File: config.mk
export PLATFORM = asap7
export DESIGN_NAME = dp3_cell_scheduler
export DESIGN_NICKNAME = d
export VERILOG_FILES = /design/src/rtl/dp3_pkg.sv /design/src/rtl/dp3_idx_counter.sv /design/src/rtl/dp3_cell_scheduler.sv
export SDC_FILE = /design/constraint.sdc
export NUM_CORES = 1
export LEC_CHECK = 0
export ABC_AREA = 1
export BUFFER_PORTS_ARGS = -buffer_cell BUFx2_ASAP7_75t_R
export CAP_MARGIN = 30
export CORE_AREA = 1 1 13.9 14.1
export CORNER = BC
export CTS_CLUSTER_SIZE = 14
export DETAILED_ROUTE_END_ITERATION = 10
export DIE_AREA = 0 0 14.9 15.1
export HOLD_SLACK_MARGIN = 10.0
export PLACE_DENSITY = 0.69
export SYNTH_ARGS = -nofsm -noshare
export SYNTH_HDL_FRONTEND = slang
export SYNTH_SLANG_ARGS = --single-unit
File: constraint.sdc
# times in ps, capacitances in fF
create_clock -name clk -period 310 [get_ports clk]
set_clock_uncertainty 20 [all_clocks]
set_input_delay 46.5 -clock clk [delete_from_list [all_inputs] [get_ports clk]]
set_output_delay 46.5 -clock clk [all_outputs]
set_load 2 [all_outputs]
File: src/rtl/dp3_pkg.sv
// Shared types and constants for the three-sequence alignment DP engine:
// scheduler state encoding, default widths, and gap costs used by the recurrence units.
package dp3_pkg;

  localparam int IW_DEF = 8;
  localparam int SW_DEF = 12;

  localparam int G0 = 2;
  localparam int GE = 1;

  typedef enum logic [1:0] {
    IDLE  = 2'd0,
    ISSUE = 2'd1,
    WAIT  = 2'd2,
    FIN   = 2'd3
  } state_t;

endpackage

File: src/rtl/dp3_idx_counter.sv
// Three-axis raster index counter (k fastest, then j, then i) over the DP cube,
// with last-cell and boundary-cell flags.
module dp3_idx_counter
  import dp3_pkg::*;
#(
  parameter int IW = IW_DEF
) (
  input  logic          clk,
  input  logic          rst,
  input  logic          i_clear,
  input  logic          i_advance,
  input  logic [IW-1:0] i_len_a,
  input  logic [IW-1:0] i_len_b,
  input  logic [IW-1:0] i_len_c,
  output logic [IW-1:0] o_i,
  output logic [IW-1:0] o_j,
  output logic [IW-1:0] o_k,
  output logic          o_last,
  output logic          o_boundary
);

  logic [IW-1:0] r_i;
  logic [IW-1:0] r_j;
  logic [IW-1:0] r_k;

  always_ff @(posedge clk) begin
    if (rst || i_clear) begin
      r_i <= '0;
      r_j <= '0;
      r_k <= '0;
    end else if (i_advance) begin
      // Carry ripples k -> j -> i so every neighbour of a cell is issued before it.
      if (r_k < i_len_c) begin
        r_k <= r_k + IW'(1);
      end else begin
        r_k <= '0;
        if (r_j < i_len_b) begin
          r_j <= r_j + IW'(1);
        end else begin
          r_j <= '0;
          r_i <= r_i + IW'(1);
        end
      end
    end
  end

  assign o_i        = r_i;
  assign o_j        = r_j;
  assign o_k        = r_k;
  assign o_last     = (r_i == i_len_a) && (r_j == i_len_b) && (r_k == i_len_c);
  assign o_boundary = (r_i == '0) || (r_j == '0) || (r_k == '0);

endmodule

File: src/rtl/dp3_cell_scheduler.sv
// Issues every cell of the DP cube to the cell datapath one at a time, waits for each
// result, and captures the final cell's score as the alignment score.
module dp3_cell_scheduler
  import dp3_pkg::*;
#(
  parameter int IW = IW_DEF,
  parameter int SW = SW_DEF,
  parameter int CW = 3*IW+1
) (
  input  logic                 clk,
  input  logic                 rst,
  input  logic                 start,
  input  logic [IW-1:0]        len_a,
  input  logic [IW-1:0]        len_b,
  input  logic [IW-1:0]        len_c,
  output logic                 busy,
  output logic                 done,
  output logic                 cell_valid,
  input  logic                 cell_ready,
  output logic [IW-1:0]        cell_i,
  output logic [IW-1:0]        cell_j,
  output logic [IW-1:0]        cell_k,
  output logic                 cell_boundary,
  input  logic                 res_valid,
  input  logic signed [SW-1:0] res_score,
  output logic signed [SW-1:0] final_score,
  output logic [CW-1:0]        cell_count,
  output logic                 proto_err
);

  state_t               r_state;
  state_t               w_next;
  logic [IW-1:0]        r_len_a;
  logic [IW-1:0]        r_len_b;
  logic [IW-1:0]        r_len_c;
  logic signed [SW-1:0] r_final;
  logic [CW-1:0]        r_count;
  logic                 r_perr;
  logic                 w_last;
  logic                 w_boundary;
  logic                 w_clear;
  logic                 w_res_ok;
  logic                 w_advance;

  assign w_clear   = (r_state == IDLE) && start;
  assign w_res_ok  = (r_state == WAIT) && res_valid;
  assign w_advance = w_res_ok && !w_last;

  dp3_idx_counter #(.IW(IW)) u_idx (
    .clk        (clk),
    .rst        (rst),
    .i_clear    (w_clear),
    .i_advance  (w_advance),
    .i_len_a    (r_len_a),
    .i_len_b    (r_len_b),
    .i_len_c    (r_len_c),
    .o_i        (cell_i),
    .o_j        (cell_j),
    .o_k        (cell_k),
    .o_last     (w_last),
    .o_boundary (w_boundary)
  );

  always_ff @(posedge clk) begin
    if (rst) r_state <= IDLE;
    else     r_state <= w_next;
  end

  always_comb begin
    w_next        = r_state;
    busy          = (r_state != IDLE);
    done          = (r_state == FIN);
    cell_valid    = (r_state == ISSUE);
    cell_boundary = (r_state == ISSUE) && w_boundary;
    case (r_state)
      IDLE:    if (start)      w_next = ISSUE;
      ISSUE:   if (cell_ready) w_next = WAIT;
      WAIT:    if (res_valid)  w_next = w_last ? FIN : ISSUE;
      FIN:                     w_next = IDLE;
      default:                 w_next = IDLE;
    endcase
  end

  // Lengths are frozen for the whole run; a start while busy never reaches here.
  always_ff @(posedge clk) begin
    if (rst) begin
      r_len_a <= '0;
      r_len_b <= '0;
      r_len_c <= '0;
    end else if (w_clear) begin
      r_len_a <= len_a;
      r_len_b <= len_b;
      r_len_c <= len_c;
    end
  end

  always_ff @(posedge clk) begin
    if (rst) begin
      r_count <= '0;
      r_final <= '0;
    end else if (w_clear) begin
      r_count <= '0;
      r_final <= '0;
    end else if (w_res_ok) begin
      r_count <= r_count + CW'(1);
      if (w_last) r_final <= res_score;
    end
  end

  // A stray result outside WAIT wins over the clear from a coincident start.
  always_ff @(posedge clk) begin
    if (rst)                                r_perr <= 1'b0;
    else if (res_valid && r_state != WAIT)  r_perr <= 1'b1;
    else if (w_clear)                       r_perr <= 1'b0;
  end

  assign final_score = r_final;
  assign cell_count  = r_count;
  assign proto_err   = r_perr;

endmodule

==> metrics.md, run 1 <==
| Metric | Value |
|---|---|
| Vias per cell | `6.292` |
| First-pass iteration count of the detailed router | `4` |
| Synth unique cells | `34` |
| Area grow syn2layout | `21.71%` |
| TNS Setup | `0 ps` |
| Drt total wl | `1660 µm` |
| Initial core utilization | `48.17%` |
| Worst Hold Class | `in2reg` |
| # DRC | `0` |
| Worst hold slack | `11.99 ps` |
| Worst path max stage delay | `65 ps` |
| Clock share of power | `31.6%` |
| Slew @ Worst Pin | `92.64 ps` |
| Period utilization | `90.54%` |
| Synth top area cells | `DFFHQNx1 32%, AOI21x1 8.1%, NOR2x1 6.7%, NAND2x1 6.5%, XOR2x2 6.0%` |
| Max cap viols | `0` |
| Largest net degree at the start of global routing | `43` |
| WP data required | `244 ps` |
| Hold Violations, Final | `0` |
| CTS tree | `built` |
| Vias in the first global route | `5802` |
| Gpl congestion | `0.5566` |
| Final setup viols | `0` |
| Post-synthesis sequential area ratio | `31.98%` |
| Global Route Usage Sum | `9.192%` |
| Relative slew margins | `71.05%` |
| WL per Instance | `1.810 µm` |
| Beginning of the worst hold path | `len_c[2]` |
| Die ar. | `225.0 µm²` |
| Final ANT Viol Nets | `0` |
| CP startpoint kind | `flip-flop` |
| CTS buffer count | `9` |
| WP data arrival | `214 ps` |
| Core footprint | `166.6 µm²` |
| H-tree Lvls | `3` |
| Post-route non-filler standard cell count | `917` |
| Post-route minimum period | `280.7 ps` |
| Postcts setup bufs | `0` |
| Buf/Inv on CP | `1` |
| Nets | `857` |
| Bufs on Longest Clock Path | `2` |
| DP Cell Count | `820` |
| Syn Inst Count | `630` |
| Net Sw Power | `311.5 µW` |
| Fmax | `3563 MHz` |
| Via count | `5770` |
| LEAKAGE | `61.76 nW` |
| CP max stage cell | `DFFHQNx1` |
| P per Cell Area | `10400 nW/µm²` |
| Post-route cell area | `97.66 µm²` |
| Initial DRC count | `137` |
| Worst-path clk slew | `23 ps` |
| Peak VDD IR | `5.081 mV` |
| Post-synth top flop | `DFFHQNx1` |
| Ys Warns | `1` |
| Worst-Skew Late Latency | `51 ps` |
| Syn_area_per_cell | `0.1274 µm²` |
| Switch share | `30.67%` |
| Ant. Diodes | `0` |
| I/O pins | `107` |
| Logic pwr share | `22.5%` |
| Asr flop ratio synth | `0%` |
| Die height | `15.10 µm` |
| Number of port buffers | `106` |
| Yosys top cell area share | `31.98%` |
| Max Slew Vio Count | `0` |
| CP Capture Type | `output port` |
| Row count | `48` |
| Layout cell share with drive strength beyond 1 | `43.61%` |
| Syn nets | `671` |
| Post-synth top area cell | `DFFHQNx1` |
| Top Family by Delay on Critical Path | `simple AND/OR/NAND/NOR gates` |
| Gr ovfl total | `0` |
| Syn Std Cell Area | `80.23 µm²` |
| Crit Path Max Fanout | `7` |
| HPWL Detailed | `1246 µm` |
| Internal power | `704.1 µW` |
| Most frequent cell after synthesis | `INVx1` |
| Synth top cells by count | `97 x INVx1, 88 x DFFHQNx1, 61 x NOR2x1, 60 x NAND2x1, 56 x AOI21x1` |
| Flops & latches, synth | `88` |
| Unrepaired setup endpoints after global routing | `false` |
| Placed inst area | `89.42 µm²` |
| First-pass GRT wire length | `2689 µm` |
| Power after layout | `1.016 mW` |
| Clock sinks | `88` |
| Status | `finished, final reports clean` |
| CTS root buffer | `BUFx4` |
| Seq pwr share | `46.0%` |
| CP Class | `reg2out` |
| Worst r2r src | `r_len_b[7]$_SDFFE_PP0P_` |
| Worst setup path startpoint | `u_idx.o_i[0]$_SDFFE_PP0P_` |
| Chip width | `14.90 µm` |
| CP cell instances | `AND4x1, AND5x1, NOR2x1, AOI21x1, BUFx2` |
## power groups by stage
stage	Combinational, mW	Sequential, mW	Clock (mW)
finish	0.228	0.467	0.321
global route	0.237	0.468	0.336
CTS	0.226	0.467	0.326
detailed placement	0.205	0.484	0
global placement	0.203	0.484	0
floorplan	0.180	0.481	0
## cells in the final DEF, fill, tap and decap left out
cell,n
OA21x2,46
NOR3x1,7
AND4x1,6
INVx5,2
BUFx24,1
NOR2x1,61
AO32x1,1
BUFx3,13
OAI21x1,20
AND3x1,31
OR2x2,2
AOI211x1,3
AND2x2,14
OR3x1,1
XOR2x2,30
NOR2x2,2
NAND3x1,7
BUFx12,1
AOI21x1,56
OR4x1,3
XNOR2x2,16
DFFHQNx1,88
NAND2x2,2
NAND3x2,10
AND5x1,3
NAND2x1,60
CKINVDCx6p67,1
INVx2,2
BUFx2,187
BUFx6f,1
INVx1,97
INVx3,2
INVx6,1
BUFx4,9
AO21x1,13
XOR2x1,6
OA211x2,10
MAJx2,6
## layer usage
| metal | vias to the layer above | global-route usage, % | routed length, µm |
|---|---|---|---|
| M3 | 274 | 19.91 | 863 |
| M7 | - | 0 | 0 |
| M4 | 54 | 3.309 | 141 |
| M6 | 0 | 0 | 0 |
| M2 | 3066 | 18.82 | 608 |
| M5 | 0 | 2.351 | 47 |
| M1 | 2376 | - | - |
## worst paths after layout
| check | end | slack [ps] | depth (start not counted) |
|---|---|---|---|
| hold / removal | r_len_c[2]$_SDFFE_PP0P_ | 12 | 4 |
| setup / recovery | cell_boundary | 29 | 5 |
| setup reg to reg | u_idx.o_i[0]$_SDFFE_PP0P_ | 33 | 10 |
| hold reg to reg | proto_err$_SDFFE_PP0P_ | 24 | 2 |
## logic make-up after synthesis
family                     share of synthesized area, %
and+or+nand+nor                                   27.17
AOI/OAI and AO/OA                                 20.57
buffers and inverters                             8.795
DFF                                               31.98
xor gates and xnor gates                          10.50
adders and majority gates                        0.9813
## cell type report
cell class / instances / area (µm²)
inverter: 100 / 4.432
clock buffer: 11 / 1.589
fill: 866 / 68.91
sequential: 88 / 25.66
multi-input combinational: 416 / 47.52
timing repair buffer: 201 / 14.92
clock inverter: 5 / 0.7436
tap: 96 / 2.799
## state kept, by name (all words and copies together), names as in the netlist
name and flops:
u_idx.o_k 8, final_score 12, u_idx.o_j 8, r_len_b 8, proto_err 1, cell_count 25, r_state 2, u_idx.o_i 8
r_len_c 8, r_len_a 8
## per-stage QoR
step | utilization (%) | worst slack (ps)
finish | 58.63 | 29.31
global route | 58.63 | 21.62
CTS | 58.41 | 26.55
detailed placement | 53.69 | 40.20
global placement | 53.69 | 39.39
floorplan | - | 57.22
## worst min-delay path, stage by stage
cell and delay, ps:
BUFx2 10, BUFx2 12, BUFx2 12, OA21x2 16
## what timing repair did
action	in CTS	in global routing
hold endpoints to repair	44	5
hold buffers	76	5
resized for setup	0	0
Note: power is estimated with default switching activity, not from simulation.
==> run 2: changes to the inputs <==
- CORE_AREA: 1 1 13.9 14.1 -> 1 1 12.1 16.6
- DIE_AREA: 0 0 14.9 15.1 -> 0 0 13.1 17.6
- PLACE_DENSITY: 0.69 -> 0.68
- SLEW_MARGIN: not set -> 40
- SYNTH_HIERARCHICAL: not set -> 1
- SYNTH_MINIMUM_KEEP_SIZE: not set -> 0
==> run 2 against run 1 <==
Routed wire length rose by 1.3%. Critical endpoint is now u_idx/o_j[3]$_SDFFE_PP0P_. Critical path type is now reg2reg. Synthesized area increased by 2.1%. Die area is 2.5% higher. Hold slack improved by 1.9 ps. Cell area up 0.19%. Sequential cell count stayed put. Combinational power rose by 6%. Maximum frequency is 4.3% lower. Non-clock buffer count decreased by 14. Count of clock-buffer cells in the layout grew 2. Sequential power shrank 2%.
==> metrics.md, run 2 <==
| Metric | Value |
|---|---|
| Ys Warns | `33` |
| TNS Setup | `0 ps` |
| Syn Std Cell Area | `81.91 µm²` |
| Core footprint | `170.4 µm²` |
| H-tree Lvls | `3` |
| # DRC | `0` |
| Initial core utilization | `48.08%` |
| Area grow syn2layout | `19.46%` |
| CTS root buffer | `BUFx4` |
| Final ANT Viol Nets | `0` |
| Crit Path Max Fanout | `9` |
| PnR worst setup slack | `16.71 ps` |
| Clock sinks | `88` |
| Most frequent cell after synthesis | `INVx1` |
| Die ar. | `230.6 µm²` |
| Max Slew Vio Count | `0` |
| Via count | `5869` |
| Placed inst area | `91.39 µm²` |
| CTS resizes | `0` |
| Row count | `57` |
| Slew @ Worst Pin | `142.8 ps` |
| Period utilization | `94.61%` |
| I/O pins | `107` |
| Post-synth top area cell | `DFFHQNx1` |
| Final setup viols | `0` |
| Logic pwr share | `24.4%` |
| Unrepaired setup endpoints after global routing | `false` |
| Post-synth top flop | `DFFHQNx1` |
| Setup WS pre-CTS | `21.02 ps` |
| Reg area | `25.66 µm²` |
| Initial DRC count | `79` |
| DP Cell Count | `881` |
| P per Cell Area | `10120 nW/µm²` |
| Area used by multi-input combinational logic | `47.06 µm²` |
| Synth top cells by count | `125 x INVx1, 88 x DFFHQNx1, 72 x NAND2x1, 62 x NOR2x1, 52 x OA21x2` |
| CP startpoint kind | `flip-flop` |
| CTS buffer count | `9` |
| WP data required | `326 ps` |
| Max cap viols | `0` |
| Asr flop ratio synth | `0%` |
| Gpl congestion | `0.5550` |
| First-pass iteration count of the detailed router | `4` |
| Global Route Usage Sum | `9.328%` |
| Syn_area_per_cell | `0.1212 µm²` |
| Most frequent cells in the layout | `169 x BUFx2, 125 x INVx1, 88 x DFFHQNx1, 72 x NAND2x1, 62 x NOR2x1` |
| CP Capture Type | `flip-flop` |
| Worst path max stage delay | `52 ps` |
| Chip width | `13.10 µm` |
| Net Sw Power | `290.8 µW` |
| Switch share | `29.38%` |
| Synth top area cells | `DFFHQNx1 31%, NAND2x1 7.7%, INVx1 6.7%, NOR2x1 6.6%, OA21x2 6.5%` |
| Yosys top cell area share | `31.33%` |
| Post-route non-filler standard cell count | `960` |
| Commonest non-fill, non-tap cell in the layout | `BUFx2` |
| Fin util | `57.43%` |
| WL per Instance | `1.752 µm` |
| Fmax | `3410 MHz` |
| Layout cell share with drive strength beyond 1 | `42.79%` |
| Vias in the first global route | `6051` |
| WP data arrival | `310 ps` |
| Nets | `882` |
| Internal power | `698.9 µW` |
| Post-synthesis sequential area ratio | `31.33%` |
| First-pass GRT wire length | `2759 µm` |
| Fillers | `912` |
| LEAKAGE | `63.05 nW` |
| CTS tree | `built` |
| Flops & latches, synth | `88` |
| Die height | `17.60 µm` |
| Relative slew margins | `55.38%` |
| Ant. Diodes | `0` |
| Worst Hold Class | `in2reg` |
| Peak VDD IR | `4.081 mV` |
| Max FFs per register | `25` |
| Post-route minimum period | `293.3 ps` |
| CP Class | `reg2reg` |
| CP most frequent cell | `AOI21x1` |
| Gr ovfl total | `0` |
| Clock share of power | `29.2%` |
| Post-route cell area | `97.85 µm²` |
| Syn nets | `717` |
| CP max stage cell | `DFFHQNx1` |
| Seq pwr share | `46.4%` |
| Vias per cell | `6.114` |
| Number of port buffers | `106` |
| Synth unique cells | `37` |
| CP cell instances | `XOR2x2, NAND2x1, NOR2x2, INVx2, OR2x2, NOR3x1, NOR2x1, INVx1, AOI21x1, BUFx3, NAND3x1, AOI21x1` |
| Syn Inst Count | `676` |
| Worst-path clk slew | `20 ps` |
| Largest net degree at the start of global routing | `37` |
| Bufs on Longest Clock Path | `2` |
| Status | `finished, final reports clean` |
| Drt total wl | `1682 µm` |
| HPWL Detailed | `1321 µm` |
| Worst-Skew Late Latency | `49 ps` |
| Hold Violations, Final | `0` |
-- run 2: cell count changes in the layout (fill, tap and decap cells not counted), moves of 12 or more --
cell     delta
AOI21x1    -26
NAND3x1    +20
BUFx2      -18
AND3x1     -12
INVx1      +28
NAND2x1    +12
-- run 2: worst max-delay path, delay by kind of cell, from the launching register on --
| kind | cells | cell delay (ps) |
|---|---|---|
| buffers and inverters | 3 | 48 |
| and+or+nand+nor | 6 | 77 |
| xor gates and xnor gates | 1 | 28 |
| DFF | 1 | 52 |
| AOI/OAI and AO/OA | 2 | 50 |
-- run 2: kinds of logic after synthesis --
group	share of synthesized area (%)
xor gates and xnor gates	8.241
and+or+nand+nor	30.99
AOI/OAI and AO/OA	18.23
buffers and inverters	11.21
DFF	31.33
-- run 2: layer usage --
metal,wire (µm),track usage (%)
M2,563,17.16
M3,934,21.65
M4,103,2.471
M5,80,3.582
M6,0,0
M7,0,0
-- run 2: layout make-up --
class,count,area share (%)
tap,114,3.397
multi-input combinational,423,48.10
clock buffer,13,1.654
clock inverter,3,0.2533
timing repair buffer,187,14.32
inverter,132,6.050
sequential,88,26.23
-- run 2: final timing paths --
kind | depth (start not counted) | startpoint | slack [ps] | to
worst max-delay path | 12 | u_idx/o_k[5]$_SDFFE_PP0P_ | 17 | u_idx/o_j[3]$_SDFFE_PP0P_
worst min-delay path | 4 | len_c[5] | 14 | r_len_c[5]$_SDFFE_PP0P_
worst max register to register | 12 | u_idx/o_k[5]$_SDFFE_PP0P_ | 17 | u_idx/o_j[3]$_SDFFE_PP0P_
worst min register to register | 1 | cell_count[12]$_SDFFE_PP0P_ | 20 | cell_count[12]$_SDFFE_PP0P_
-- run 2: power by group through the flow --
stage | combinational [mW] | sequential, mW | clock [mW]
2_1_floorplan | 0.201 | 0.473 | 0
3_3_place_gp | 0.222 | 0.476 | 0
3_5_place_dp | 0.225 | 0.476 | 0
4_1_cts | 0.242 | 0.459 | 0.293
5_1_grt | 0.253 | 0.460 | 0.304
6_report | 0.242 | 0.459 | 0.289
-- run 2: stage by stage --
step	power, mW	hold slack (ps)
floorplan	0.6736	18.06
global placement	0.6987	19.13
detailed placement	0.7009	19.57
CTS	0.9945	10.09
global route	1.016	10.51
finish	0.9897	13.91
-- run 2: timing repair --
| item | in CTS | in global routing |
|---|---|---|
| endpoints found under the setup margin | 0 | 0 |
| endpoints found under the hold margin | 38 | 1 |
| hold buffers | 62 | 1 |
| setup buffers | 0 | 0 |
==> run 3: changes to the inputs <==
- CORE_AREA: 1 1 12.1 16.6 -> 1 1 12 16.5
- DIE_AREA: 0 0 13.1 17.6 -> 0 0 13 17.5
- SYNTH_HIERARCHICAL: 1 -> not set
- SYNTH_MINIMUM_KEEP_SIZE: 0 -> not set
==> run 3 against run 2 <==
Clock power shrank 2%. Via count shrank 2.1%. Final cell count shrank 2.7%. Critical path depth shrank 6. Global-route usage shrank 0.14 points. Routed wire length shrank 2.4%. Critical endpoint is now cell_boundary. Combinational power shrank 6%. Cell area is essentially flat. Total power shrank 1.5%. Non-clock buffer count grew 13. First-iteration DRC count shrank 13%. Largest power group unchanged.
==> metrics.md, run 3 (synthesized netlist as in run 1, its figures left out) <==
| Metric | Value |
|---|---|
| Period utilization | `90.31%` |
| Vias in the first global route | `5806` |
| CP max stage cell | `DFFHQNx1` |
| WL per Instance | `1.758 µm` |
| Number of port buffers | `106` |
| Row count | `57` |
| First-pass iteration count of the detailed router | `3` |
| Post-route minimum period | `280.0 ps` |
| WP data arrival | `213 ps` |
| Final ANT Viol Nets | `0` |
| Worst setup path startpoint | `u_idx.o_i[0]$_SDFFE_PP0P_` |
| Initial DRC count | `69` |
| Post-route non-filler standard cell count | `934` |
| Fin util | `57.97%` |
| Worst-Skew Late Latency | `50 ps` |
| DR WL M3 | `883 µm` |
| Max Slew Vio Count | `0` |
| CTS root buffer | `BUFx4` |
| Chip width | `13 µm` |
| Max cap viols | `0` |
| Worst-path clk slew | `22 ps` |
| CP startpoint kind | `flip-flop` |
| Vias per cell | `6.151` |
| M2 WL | `582 µm` |
| Worst hold slack | `12.85 ps` |
| HPWL Detailed | `1238 µm` |
| Slew @ Worst Pin | `97.88 ps` |
| Drt total wl | `1642 µm` |
| CP Capture Type | `output port` |
| Unrepaired setup endpoints after global routing | `false` |
| Hold Violations, Final | `0` |
| LEAKAGE | `61.43 nW` |
| Crit Path Max Fanout | `5` |
| # DRC | `0` |
| Postcts setup bufs | `0` |
| Max FFs per register | `25` |
| P per Cell Area | `9970 nW/µm²` |
| TNS Setup | `0 ps` |
| Peak VDD IR | `5.598 mV` |
| CP cell instances | `BUFx3, AND4x1, AND5x1, NOR2x1, AOI21x1, BUFx2` |
| Most frequent cells in the layout | `186 x BUFx2, 97 x INVx1, 88 x DFFHQNx1, 61 x NOR2x1, 60 x NAND2x1` |
| Hold Path Depth | `4` |
| Die ar. | `227.5 µm²` |
| M4 wire length | `120 µm` |
| Bufs on Longest Clock Path | `2` |
| H-tree Lvls | `3` |
| Gr ovfl total | `0` |
| Final setup viols | `0` |
| Nets | `856` |
| Layout cell share with drive strength beyond 1 | `43.54%` |
| Via count | `5745` |
| Worst reg2reg path depth | `10` |
| Power after layout | `975.1 µW` |
| Worst Hold Class | `in2reg` |
| Die height | `17.50 µm` |
| Worst path max stage delay | `50 ps` |
| Largest net degree at the start of global routing | `43` |
| Fmax | `3572 MHz` |
| Relative slew margins | `69.41%` |
| Global Route Usage Sum | `9.184%` |
| CTS tree | `built` |
| Area grow syn2layout | `21.90%` |
| Clock sinks | `88` |
| Commonest non-fill, non-tap cell in the layout | `BUFx2` |
| CTS resizes | `0` |
| Post-CTS Hold Buffers | `77` |
| Status | `finished, final reports clean` |
| Beginning of the worst hold path | `res_score[2]` |
| Ant. Diodes | `0` |
| First-pass GRT wire length | `2694 µm` |
| I/O pins | `107` |
| CTS buffer count | `9` |
| Core footprint | `168.7 µm²` |
| Worst r2r src | `r_len_b[7]$_SDFFE_PP0P_` |
| CP Class | `reg2out` |
| WP data required | `244 ps` |
| Gpl congestion | `0.5371` |
| Initial core utilization | `47.56%` |
| DP Cell Count | `838` |
==> run 3: cell count changes in the layout (fill, tap and decap cells not counted), sizes merged, moves of 5 or more <==
| cell | delta |
|---|---|
| AND2 | -9 |
| AND3 | +12 |
| AO21 | +5 |
| AOI21 | +26 |
| BUF | +10 |
| INV | -30 |
| MAJ | +6 |
| NAND2 | -15 |
| NAND3 | -11 |
| OA21 | -6 |
| OAI21 | -6 |
| OR2 | -5 |
| XNOR2 | +6 |
==> run 3: path summary, 6_finish.rpt <==
path	slack, ps	to
max	30	cell_boundary
min	13	final_score[2]$_SDFFE_PP0P_
max reg2reg	36	u_idx.o_i[1]$_SDFFE_PP0P_
min reg2reg	25	cell_count[12]$_SDFFE_PP0P_
==> run 3: metal layers <==
metal | GRT usage (%) | share of wire, % | vias up
M1 | - | - | 2372
M2 | 18.44 | 35 | 3079
M3 | 20.32 | 54 | 228
M4 | 2.675 | 7.3 | 66
M5 | 2.956 | 3.3 | 0
M6 | 0 | 0 | 0
M7 | 0 | 0 | -
==> run 3: critical path: cells and delay by family, from the launching register on <==
kind | cells | cell delay, ps
AO/OA/AOI/OAI | 1 | 11
buffers and inverters | 2 | 40
flip-flops | 1 | 50
AND/OR/NAND/NOR | 3 | 63
==> run 3: metrics by stage <==
| stage | setup WS, ps | area, µm² |
|---|---|---|
| global route | 21.87 | 97.80 |
| global placement | 39.89 | 90.00 |
| detailed placement | 36.26 | 90.00 |
| finish | 30.03 | 97.80 |
| floorplan | 57.22 | 80.23 |
| CTS | 26.90 | 97.58 |
==> run 3: final cells by class <==
cell class | instances | area [µm²]
Timing Repair Buffer | 200 | 14.90
Clock buffer | 10 | 1.152
Sequential cell | 88 | 25.66
Tap cell | 114 | 3.324
Inverter | 100 | 4.432
Multi-Input combinational cell | 416 | 47.52
Fill cell | 898 | 70.90
Clock inverter | 6 | 0.8165
==> run 3: power breakdown <==
group          internal [mW]  switching (mW)  total, mW  leakage [nW]
Sequential             0.446          0.0210      0.467          14.4
Clock                  0.108           0.174      0.282          1.40
Combinational          0.110           0.117      0.227          45.6
